$ cat config.mk
export PLATFORM = asap7
export DESIGN_NAME = sprite_loc_ctrl_flat
export DESIGN_NICKNAME = d
export VERILOG_FILES = /design/src/rtl/sprite_loc_ctrl_if.sv /design/src/rtl/sprite_loc_ctrl.sv /design/src/flat_wrapper.sv
export SDC_FILE = /design/constraint.sdc
export NUM_CORES = 1
export LEC_CHECK = 0
export BUFFER_PORTS_ARGS = -buffer_cell BUFx2_ASAP7_75t_R
export CORE_UTILIZATION = 35
export CORNER = TC
export DETAILED_ROUTE_END_ITERATION = 7
export MAX_ROUTING_LAYER = M5
export PLACE_DENSITY_LB_ADDON = 0.3
export SYNTH_ARGS = -nofsm -noshare
export SYNTH_HDL_FRONTEND = slang
export SYNTH_SLANG_ARGS = --single-unit
$ cat constraint.sdc
# times in ps, capacitances in fF
create_clock -name CLOCK_50 -period 710 [get_ports CLOCK_50]
set_input_delay 0 -clock CLOCK_50 [delete_from_list [all_inputs] [get_ports CLOCK_50]]
set_output_delay 0 -clock CLOCK_50 [all_outputs]
set_load 10 [all_outputs]
$ cat src/rtl/sprite_loc_ctrl_if.sv
// Probe and redraw handshake between the sprite location controller (master)
// and the map RAM lookup / RAM-write logic (slave).
interface sprite_loc_ctrl_if #(
    parameter int X_W = 6,
    parameter int Y_W = 5
) ();
    logic           probe_req;
    logic [X_W-1:0] probe_x;
    logic [Y_W-1:0] probe_y;
    logic           probe_ack;
    logic           probe_wall;
    logic           ready;
    logic           done;
    logic [X_W-1:0] next_x;
    logic [Y_W-1:0] next_y;

    modport master (
        output probe_req, probe_x, probe_y, ready, next_x, next_y,
        input  probe_ack, probe_wall, done
    );

    modport slave (
        input  probe_req, probe_x, probe_y, ready, next_x, next_y,
        output probe_ack, probe_wall, done
    );
endinterface

$ cat src/rtl/sprite_loc_ctrl.sv
// Grid-location controller for one maze sprite: buffers the requested turn,
// probes target cells against the map and hands committed moves to the RAM writer.
//   state  | meaning
//   IDLE   | waiting for step; next == curr
//   P_WANT | probing curr + buffered turn direction
//   P_HEAD | probing curr + current heading
//   COMMIT | ready high, waiting for done from the RAM writer
module sprite_loc_ctrl #(
    parameter int X_W     = 6,
    parameter int Y_W     = 5,
    parameter int GRID_W  = 40,
    parameter int GRID_H  = 30,
    parameter int START_X = 20,
    parameter int START_Y = 20,
    parameter int WRAP    = 1
) (
    input  logic              CLOCK_50,
    input  logic              reset,
    input  logic              up,
    input  logic              down,
    input  logic              left,
    input  logic              right,
    input  logic              step,
    sprite_loc_ctrl_if.master bus,
    output logic [X_W-1:0]    curr_x,
    output logic [Y_W-1:0]    curr_y,
    output logic [1:0]        heading,
    output logic              moving,
    output logic              blocked
);
    localparam logic [1:0] IDLE   = 2'd0;
    localparam logic [1:0] P_WANT = 2'd1;
    localparam logic [1:0] P_HEAD = 2'd2;
    localparam logic [1:0] COMMIT = 2'd3;

    localparam logic [X_W-1:0] X_MAX   = X_W'(GRID_W - 1);
    localparam logic [Y_W-1:0] Y_MAX   = Y_W'(GRID_H - 1);
    localparam logic [X_W-1:0] X_START = X_W'(START_X);
    localparam logic [Y_W-1:0] Y_START = Y_W'(START_Y);
    localparam logic           NO_WRAP = (WRAP == 0);

    logic [1:0]     state_q, state_d;
    logic [X_W-1:0] curr_x_q, curr_x_d, next_x_q, next_x_d, probe_x_q, probe_x_d;
    logic [Y_W-1:0] curr_y_q, curr_y_d, next_y_q, next_y_d, probe_y_q, probe_y_d;
    logic [1:0]     heading_q, heading_d, want_dir_q, want_dir_d, probe_dir_q, probe_dir_d;
    logic           moving_q, moving_d, want_valid_q, want_valid_d;
    logic           probe_req_q, probe_req_d, off_q, off_d;
    logic           ready_q, ready_d, blocked_q, blocked_d;
    logic           any_dir;
    logic [X_W+Y_W:0] want_cell, head_cell;

    // Returns {off_grid, x, y} of the neighbour cell; wraps modulo the grid, not the bit width.
    function automatic logic [X_W+Y_W:0] adj_cell(input logic [X_W-1:0] x,
                                                  input logic [Y_W-1:0] y,
                                                  input logic [1:0]     d);
        logic [X_W-1:0] nx;
        logic [Y_W-1:0] ny;
        logic           off;
        nx  = x;
        ny  = y;
        off = 1'b0;
        case (d)
            2'd0: if (y == '0) begin ny = Y_MAX; off = NO_WRAP; end else ny = y - Y_W'(1);
            2'd1: if (y == Y_MAX) begin ny = '0; off = NO_WRAP; end else ny = y + Y_W'(1);
            2'd2: if (x == '0) begin nx = X_MAX; off = NO_WRAP; end else nx = x - X_W'(1);
            default: if (x == X_MAX) begin nx = '0; off = NO_WRAP; end else nx = x + X_W'(1);
        endcase
        return {off, nx, ny};
    endfunction

    assign want_cell = adj_cell(curr_x_q, curr_y_q, want_dir_q);
    assign head_cell = adj_cell(curr_x_q, curr_y_q, heading_q);
    assign any_dir   = up | down | left | right;

    always_comb begin
        state_d      = state_q;
        curr_x_d     = curr_x_q;
        curr_y_d     = curr_y_q;
        next_x_d     = next_x_q;
        next_y_d     = next_y_q;
        probe_x_d    = probe_x_q;
        probe_y_d    = probe_y_q;
        heading_d    = heading_q;
        want_dir_d   = want_dir_q;
        probe_dir_d  = probe_dir_q;
        moving_d     = moving_q;
        want_valid_d = want_valid_q | any_dir;
        probe_req_d  = probe_req_q;
        off_d        = off_q;
        ready_d      = ready_q;
        blocked_d    = blocked_q;

        if (up)         want_dir_d = 2'd0;
        else if (down)  want_dir_d = 2'd1;
        else if (left)  want_dir_d = 2'd2;
        else if (right) want_dir_d = 2'd3;

        case (state_q)
            IDLE: begin
                if (step && want_valid_q) begin
                    state_d     = P_WANT;
                    probe_dir_d = want_dir_q;
                    {off_d, probe_x_d, probe_y_d} = want_cell;
                    probe_req_d = ~want_cell[X_W+Y_W];
                end else if (step && moving_q) begin
                    state_d = P_HEAD;
                    {off_d, probe_x_d, probe_y_d} = head_cell;
                    probe_req_d = ~head_cell[X_W+Y_W];
                end
            end
            P_WANT: begin
                if (off_q || bus.probe_ack) begin
                    probe_req_d = 1'b0;
                    if (!off_q && !bus.probe_wall) begin
                        heading_d = probe_dir_q;
                        moving_d  = 1'b1;
                        if (!any_dir) want_valid_d = 1'b0;
                        next_x_d  = probe_x_q;
                        next_y_d  = probe_y_q;
                        blocked_d = 1'b0;
                        ready_d   = 1'b1;
                        state_d   = COMMIT;
                    end else if (moving_q) begin
                        state_d = P_HEAD;
                        {off_d, probe_x_d, probe_y_d} = head_cell;
                        probe_req_d = ~head_cell[X_W+Y_W];
                    end else begin
                        blocked_d = 1'b1;
                        state_d   = IDLE;
                    end
                end
            end
            P_HEAD: begin
                if (off_q || bus.probe_ack) begin
                    probe_req_d = 1'b0;
                    if (!off_q && !bus.probe_wall) begin
                        next_x_d  = probe_x_q;
                        next_y_d  = probe_y_q;
                        blocked_d = 1'b0;
                        ready_d   = 1'b1;
                        state_d   = COMMIT;
                    end else begin
                        moving_d  = 1'b0;
                        blocked_d = 1'b1;
                        state_d   = IDLE;
                    end
                end
            end
            default: begin
                if (bus.done) begin
                    curr_x_d = next_x_q;
                    curr_y_d = next_y_q;
                    ready_d  = 1'b0;
                    state_d  = IDLE;
                end
            end
        endcase
    end

    always_ff @(posedge CLOCK_50) begin
        if (reset) begin
            state_q      <= IDLE;
            curr_x_q     <= X_START;
            curr_y_q     <= Y_START;
            next_x_q     <= X_START;
            next_y_q     <= Y_START;
            probe_x_q    <= X_START;
            probe_y_q    <= Y_START;
            heading_q    <= 2'd2;
            want_dir_q   <= 2'd2;
            probe_dir_q  <= 2'd2;
            moving_q     <= 1'b0;
            want_valid_q <= 1'b0;
            probe_req_q  <= 1'b0;
            off_q        <= 1'b0;
            ready_q      <= 1'b0;
            blocked_q    <= 1'b0;
        end else begin
            state_q      <= state_d;
            curr_x_q     <= curr_x_d;
            curr_y_q     <= curr_y_d;
            next_x_q     <= next_x_d;
            next_y_q     <= next_y_d;
            probe_x_q    <= probe_x_d;
            probe_y_q    <= probe_y_d;
            heading_q    <= heading_d;
            want_dir_q   <= want_dir_d;
            probe_dir_q  <= probe_dir_d;
            moving_q     <= moving_d;
            want_valid_q <= want_valid_d;
            probe_req_q  <= probe_req_d;
            off_q        <= off_d;
            ready_q      <= ready_d;
            blocked_q    <= blocked_d;
        end
    end

    assign bus.probe_req = probe_req_q;
    assign bus.probe_x   = probe_x_q;
    assign bus.probe_y   = probe_y_q;
    assign bus.ready     = ready_q;
    assign bus.next_x    = next_x_q;
    assign bus.next_y    = next_y_q;
    assign curr_x        = curr_x_q;
    assign curr_y        = curr_y_q;
    assign heading       = heading_q;
    assign moving        = moving_q;
    assign blocked       = blocked_q;
endmodule

$ cat src/flat_wrapper.sv
// flat-port wrapper written by rule: the top's interface ports become plain ports
module sprite_loc_ctrl_flat 
#(
    parameter int X_W     = 6,
    parameter int Y_W     = 5,
    parameter int GRID_W  = 40,
    parameter int GRID_H  = 30,
    parameter int START_X = 20,
    parameter int START_Y = 20,
    parameter int WRAP    = 1
)
  (CLOCK_50, reset, up, down, left, right, step, curr_x, curr_y, heading, moving, blocked, bus_probe_req, bus_probe_x, bus_probe_y, bus_ready, bus_next_x, bus_next_y, bus_probe_ack, bus_probe_wall, bus_done);
  sprite_loc_ctrl_if #(.X_W(X_W), .Y_W(Y_W)) bus_i ();
  input  logic CLOCK_50;
  input  logic reset;
  input  logic up;
  input  logic down;
  input  logic left;
  input  logic right;
  input  logic step;
  output logic [X_W-1:0] curr_x;
  output logic [Y_W-1:0] curr_y;
  output logic [1:0] heading;
  output logic moving;
  output logic blocked;
  output wire logic [$bits(bus_i.probe_req)-1:0] bus_probe_req;
  output wire logic [$bits(bus_i.probe_x)-1:0] bus_probe_x;
  output wire logic [$bits(bus_i.probe_y)-1:0] bus_probe_y;
  output wire logic [$bits(bus_i.ready)-1:0] bus_ready;
  output wire logic [$bits(bus_i.next_x)-1:0] bus_next_x;
  output wire logic [$bits(bus_i.next_y)-1:0] bus_next_y;
  input wire logic [$bits(bus_i.probe_ack)-1:0] bus_probe_ack;
  input wire logic [$bits(bus_i.probe_wall)-1:0] bus_probe_wall;
  input wire logic [$bits(bus_i.done)-1:0] bus_done;
  assign bus_probe_req = bus_i.probe_req;
  assign bus_probe_x = bus_i.probe_x;
  assign bus_probe_y = bus_i.probe_y;
  assign bus_ready = bus_i.ready;
  assign bus_next_x = bus_i.next_x;
  assign bus_next_y = bus_i.next_y;
  assign bus_i.probe_ack = bus_probe_ack;
  assign bus_i.probe_wall = bus_probe_wall;
  assign bus_i.done = bus_done;
  sprite_loc_ctrl #(.X_W(X_W), .Y_W(Y_W), .GRID_W(GRID_W), .GRID_H(GRID_H), .START_X(START_X), .START_Y(START_Y), .WRAP(WRAP)) u_core (.CLOCK_50(CLOCK_50), .reset(reset), .up(up), .down(down), .left(left), .right(right), .step(step), .bus(bus_i), .curr_x(curr_x), .curr_y(curr_y), .heading(heading), .moving(moving), .blocked(blocked));
endmodule
==> impl_metrics.env, run 1 <==
export IMPL_grt_max_degree=35
export IMPL_cp_start_kind="flip-flop"
export IMPL_drive_gt1_frac=0.3912
export IMPL_grt_first_pass_wirelength_um=1339
export IMPL_multi_input_area_um2=21.75
export IMPL_clk_path_buf_depth=2
export IMPL_port_buffers=48
export IMPL_top_layer="M5"
export IMPL_clock_latency_ps=59
export IMPL_core_area_um2=108.0
export IMPL_fin_crit_sh=0.4760
export IMPL_fill_cells=586
export IMPL_dpl_cell_area_um2=43.42
export IMPL_dp_hpwl_um=602.7
export IMPL_seq_area_um2=13.41
export IMPL_wl_per_cell_um=1.833
export IMPL_nets=395
export IMPL_postRouteWirelength_um=847
export IMPL_cp_required_ps=751
export IMPL_die_h_um=12.59
export IMPL_vias=3038
export IMPL_stdcell_area_um2=45.99
export IMPL_yosys_register_bits=46
export IMPL_syn_nets=338
export IMPL_drv_cap=0
export IMPL_hold_violations=0
export IMPL_place_congestion=0.5623
export IMPL_rows=38
export IMPL_arrival_ps=379
export IMPL_die_w_um=12.59
export IMPL_crit_path_end_kind="flip-flop"
export IMPL_area_growth_pct=17.12
export IMPL_status="complete, no violations"
export IMPL_cts_num_sinks=46
export IMPL_yosysSeqAreaShare=0.3416
export IMPL_avgSynthCellArea_um2=0.1197
export IMPL_drt_m2_wl_um=369
export IMPL_ant_nets=0
export IMPL_hold_class="in2reg"
export IMPL_cts_root_buffer="BUFx2"
export IMPL_setup_viol=0
export IMPL_first_global_vias=2851
export IMPL_finalCriticalPeriod_ps=338.0
export IMPL_numCtsBuffers=5
export IMPL_finalMaxSlewViolations=0
export IMPL_cpLargestDelayFamily="simple AND/OR/NAND/NOR gates"
export IMPL_ys_flop_type="DFFHQNx1"
export IMPL_cts_htree_levels=2
export IMPL_overflow=0
export IMPL_drt_iter0_markers=51
export IMPL_wl_m4_um=47
export IMPL_synth_top_area_cell="DFFHQNx1"
export IMPL_crit_type="reg2reg"
export IMPL_worst_pin_slew_ps=232.9
export IMPL_tritoncts="built"
export IMPL_vias_per_cell=6.576
export IMPL_grt_setup_unrepaired="no"
export IMPL_track_usage=0.08256
export IMPL_cp_max_fo=19
export IMPL_drc=0
export IMPL_slew_headroom=0.2722
export IMPL_netlist_area_um2=39.26
export IMPL_synth_top_area_share=0.3416
export IMPL_path_cells="XNOR2x1 -> OR3x1 -> AND2x2 -> AO21x1 -> NAND2x1"
export IMPL_synth_warnings=1
export IMPL_io_pins=49
export IMPL_leakage_uw=0.04493
export IMPL_post_cts_setup_buffer_count=0
export IMPL_timing_setup_tns_ps=0
export IMPL_path_clk_slew_ps=46
export IMPL_cp_slowest_cell="DFFHQNx1"
export IMPL_cts_resized=0
export IMPL_synthArstFlopShare=0
export IMPL_n_antenna_cell=0
export IMPL_dieArea_um2=158.5
export IMPL_power_density_nw_per_um2=4408
export IMPL_drt_pass1_iter_count=2
export IMPL_crit_buf_inv=0
export IMPL_start_util=0.3634
export IMPL_fmax_mhz=2959
export IMPL_synth_cell_types=39
export IMPL_skew_ps=6.853
export IMPL_ys_top_cells_by_area="DFFHQNx1 (34%), NAND2x1 (9.6%), OA211x2 (7.1%), AO21x1 (6.2%), INVx1 (5.8%)"
export IMPL_synth_cells=328
export IMPL_m3_length_um=413
export IMPL_critical_path_max_stage_delay_ps=103
export IMPL_p_total_uw=202.7
export IMPL_peakVddDrop_mv=1.579
## logic make-up (layout without fill, tap and decap cells)
group                     Yosys count  count (layout)  synth area share
AOI/OAI and AO/OA                  97              97            0.2778
xor gates and xnor gates           10              10           0.04122
buffers and inverters              73             131            0.1043
DFF                                46              46            0.3416
and+or+nand+nor                   102             102            0.2351
## final timing paths
path	cells after the start	start	to	slack (ps)
setup / recovery	5	u_core.state_q[1]$_SDFFE_PP0P_	u_core.bus.next_y[4]$_SDFFE_PP1P_	372
hold / removal	5	left	u_core.want_dir_q[0]$_SDFFE_PP0P_	5
setup reg to reg	5	u_core.state_q[1]$_SDFFE_PP0P_	u_core.bus.next_y[4]$_SDFFE_PP1P_	372
hold reg to reg	2	u_core.bus.probe_x[2]$_SDFFE_PP1P_	u_core.bus.next_x[2]$_SDFFE_PP1P_	60
## report_power, final
part           switching (uW)  total, uW  internal [uW]
clock network            27.7       55.7           28.0
logic                    34.9       56.5           21.5
registers                6.11       90.6           84.4
total                    68.8        203            134
## final cells by class
type	instances	area share
multi-input cells	209	0.4731
flip-flops and latches	46	0.2917
repair buffers	68	0.1078
inverters	55	0.05517
well taps	76	0.04819
clock buffers	7	0.02188
clock inverters	1	0.002219
## cells in the final DEF (no fill, tap or decap), types with 2 or more instances in the layout
cell type and n:
OR3x1 17, INVx2 2, OR4x1 2, AND2x2 7, AND3x1 12, AOI21x1 8
NAND2x1 43, AO21x1 28, BUFx2 73, INVx1 52, AO221x1 2, NOR2x1 12
XNOR2x2 8, AO32x1 3, OA222x2 2, DFFHQNx1 46, OR2x2 3, OA21x2 19
AO22x1 4, OA211x2 24
## per-layer routing
| layer | track usage | up-vias |
|---|---|---|
| M6 | - | 0 |
| M7 | - | - |
| M5 | 0.01170 | 0 |
| M3 | 0.1305 | 132 |
| M1 | - | 1212 |
| M2 | 0.1465 | 1665 |
| M4 | 0.01849 | 29 |
## Yosys cell counts (4+ instances only)
| library cell | instances |
|---|---|
| AND3x1 | 12 |
| AND2x2 | 7 |
| AO21x1 | 28 |
| OA211x2 | 24 |
| NOR2x1 | 12 |
| XNOR2x2 | 8 |
| INVx1 | 52 |
| AOI21x1 | 8 |
| BUFx2 | 15 |
| NAND2x1 | 43 |
| DFFHQNx1 | 46 |
| OA21x2 | 19 |
| OR3x1 | 17 |
| AO22x1 | 4 |
## state kept, by name (all words and copies together) (netlist names)
register and cells:
u_core.bus.probe_x 6, u_core.state_q 2, u_core.bus.next_x 6, u_core.bus.next_y 5, u_core.curr_y 5, u_core.bus.ready 1
u_core.moving 1, u_core.probe_dir_q 2, u_core.bus.probe_y 5, u_core.heading 2, u_core.want_valid_q 1, u_core.curr_x 6
u_core.blocked 1, u_core.want_dir_q 2, u_core.bus.probe_req 1
## tightest hold or removal path: cells and delay by family
family                 cells  cell delay [ps]
buffers and inverters      3               40
AO/OA/AOI/OAI              2               44
## through the flow
stage / util / worst slack [ps] / std cells / hold slack, ps
after global placement: 0.4019 / 391.0 / 434 / 35.52
after floorplan: - / 438.6 / 328 / 9.233
final: 0.4256 / 372.0 / 462 / 5.073
after global routing: 0.4256 / 363.8 / 462 / 2.706
after detailed placement: 0.4019 / 387.2 / 434 / 36.30
after CTS: 0.4256 / 372.4 / 462 / 3.804
## timing repair
action	in CTS	in global routing
setup endpoints to repair	0	0
endpoints found under the hold margin	19	0
hold buffers	20	0
No activity file was read; power rests on OpenSTA's default activity.
==> run 2, diff against run 1 <==
==> constraint.sdc (replaced) <==
# times in ps, capacitances in fF
create_clock -name CLOCK_50 -period 280 [get_ports CLOCK_50]
set_input_delay 0 -clock CLOCK_50 [delete_from_list [all_inputs] [get_ports CLOCK_50]]
set_output_delay 0 -clock CLOCK_50 [all_outputs]
set_load 10 [all_outputs]
==> impl_metrics.env, run 2 (same netlist as run 1, synthesis figures left out) <==
export IMPL_area_growth_pct=19.27
export IMPL_power_density_nw_per_um2=10350
export IMPL_drc=0
export IMPL_n_antenna_cell=0
export IMPL_track_usage=0.08492
export IMPL_finalMaxSlewViolations=0
export IMPL_overflow=0
export IMPL_postRouteWirelength_um=846
export IMPL_die_w_um=12.59
export IMPL_vias_per_cell=6.490
export IMPL_core_area_um2=108.0
export IMPL_m3_length_um=411
export IMPL_grt_max_degree=28
export IMPL_drv_cap=0
export IMPL_drt_pass1_iter_count=3
export IMPL_arrival_ps=317
export IMPL_io_pins=49
export IMPL_drt_m2_wl_um=357
export IMPL_timing_setup_tns_ps=0
export IMPL_clk_path_buf_depth=2
export IMPL_rows=38
export IMPL_final_common_cell="BUFx2"
export IMPL_tritoncts="built"
export IMPL_finalCriticalPeriod_ps=271.9
export IMPL_nets=406
export IMPL_crit_path_end_kind="flip-flop"
export IMPL_fin_crit_sh=0.9709
export IMPL_status="complete, no violations"
export IMPL_setup_viol=0
export IMPL_final_cell_mix="BUFx2 (70), INVx1 (52), DFFHQNx1 (46)"
export IMPL_crit_type="reg2reg"
export IMPL_path_clk_slew_ps=41
export IMPL_p_total_uw=484.5
export IMPL_drive_gt1_frac=0.4081
export IMPL_slew_headroom=0.6457
export IMPL_start_util=0.3634
export IMPL_fill_cells=565
export IMPL_hold_class="in2reg"
export IMPL_ant_nets=0
export IMPL_cts_root_buffer="BUFx2"
export IMPL_port_buffers=48
export IMPL_vias=3070
export IMPL_place_congestion=0.5860
export IMPL_dp_hpwl_um=640.5
export IMPL_peakVddDrop_mv=3.719
export IMPL_drt_iter0_markers=96
export IMPL_cp_required_ps=325
export IMPL_hold_violations=0
export IMPL_cts_num_sinks=46
export IMPL_dieArea_um2=158.5
export IMPL_worst_pin_slew_ps=113.4
export IMPL_wl_m4_um=57
export IMPL_grt_setup_unrepaired="yes"
export IMPL_cp_start_kind="flip-flop"
export IMPL_skew_ps=6.285
export IMPL_die_h_um=12.59
export IMPL_first_global_vias=2865
export IMPL_fmax_mhz=3678
export IMPL_cp_max_fo=9
export IMPL_wl_per_cell_um=1.789
export IMPL_leakage_uw=0.04682
export IMPL_clock_latency_ps=57
export IMPL_numCtsBuffers=5
export IMPL_grt_first_pass_wirelength_um=1380
export IMPL_cts_htree_levels=2
run 2: repair_timing:
item,CTS,global route
resized for setup,0,0
setup buffers,0,0
hold endpoints to repair,17,0
hold buffers,16,0
setup endpoints to repair,0,1
run 2: worst paths after layout:
kind | start | to | slack, ps | depth (start not counted)
max | u_core.state_q[1]$_SDFFE_PP0P_ | u_core.bus.probe_x[1]$_SDFFE_PP0P_ | 8 | 7
min | step | u_core.state_q[0]$_SDFFE_PP0P_ | 2 | 5
max reg2reg | u_core.state_q[1]$_SDFFE_PP0P_ | u_core.bus.probe_x[1]$_SDFFE_PP0P_ | 8 | 7
min reg2reg | u_core.bus.probe_y[3]$_SDFFE_PP0P_ | u_core.bus.probe_y[3]$_SDFFE_PP0P_ | 62 | 1
run 2: layout make-up:
cell class | count | area [um2] | area share
inverter | 55 | 2.537 | 0.05417
tap | 76 | 2.216 | 0.04732
timing repair buffer | 79 | 6.153 | 0.1314
multi-input combinational | 209 | 21.75 | 0.4645
sequential | 46 | 13.41 | 0.2864
clock buffer | 8 | 0.7582 | 0.01619
run 2: report_power, final:
part | total [uW] | switching [uW] | leakage (uW) | internal [uW]
Combinational | 155 | 95.0 | 0.0359 | 59.7
Clock | 105 | 62.4 | 0.000853 | 43.1
Sequential | 224 | 10.2 | 0.0101 | 214
run 2: routing by layer:
metal / vias to the layer above / share of wire / global-route usage
M1: 1234 / - / -
M2: 1650 / 0.42 / 0.1570
M3: 157 / 0.49 / 0.1290
M4: 29 / 0.067 / 0.01775
M5: 0 / 0.024 / 0.01323
M6: 0 / 0 / -
M7: - / 0 / -
run 2: per-stage QoR:
step                  util  cell area [um2]  setup WS, ps  hold WS, ps  std cells
global route        0.4335            46.83       -0.3940        1.769        473
detailed placement  0.4157            44.91         12.65        36.10        449
CTS                 0.4335            46.83         10.58       0.8106        473
finish              0.4335            46.83         8.142        1.945        473
global placement    0.4157            44.91         16.49        35.41        449
floorplan                -            39.26         8.552        9.233        328
run 2: critical path: stages (launching register included):
cell and delay, ps:
DFFHQNx1 61, BUFx6f 26, INVx8 10, OA211x2 39, OR3x1 41, NAND2x1 25
AO22x1 31, OA31x2 26
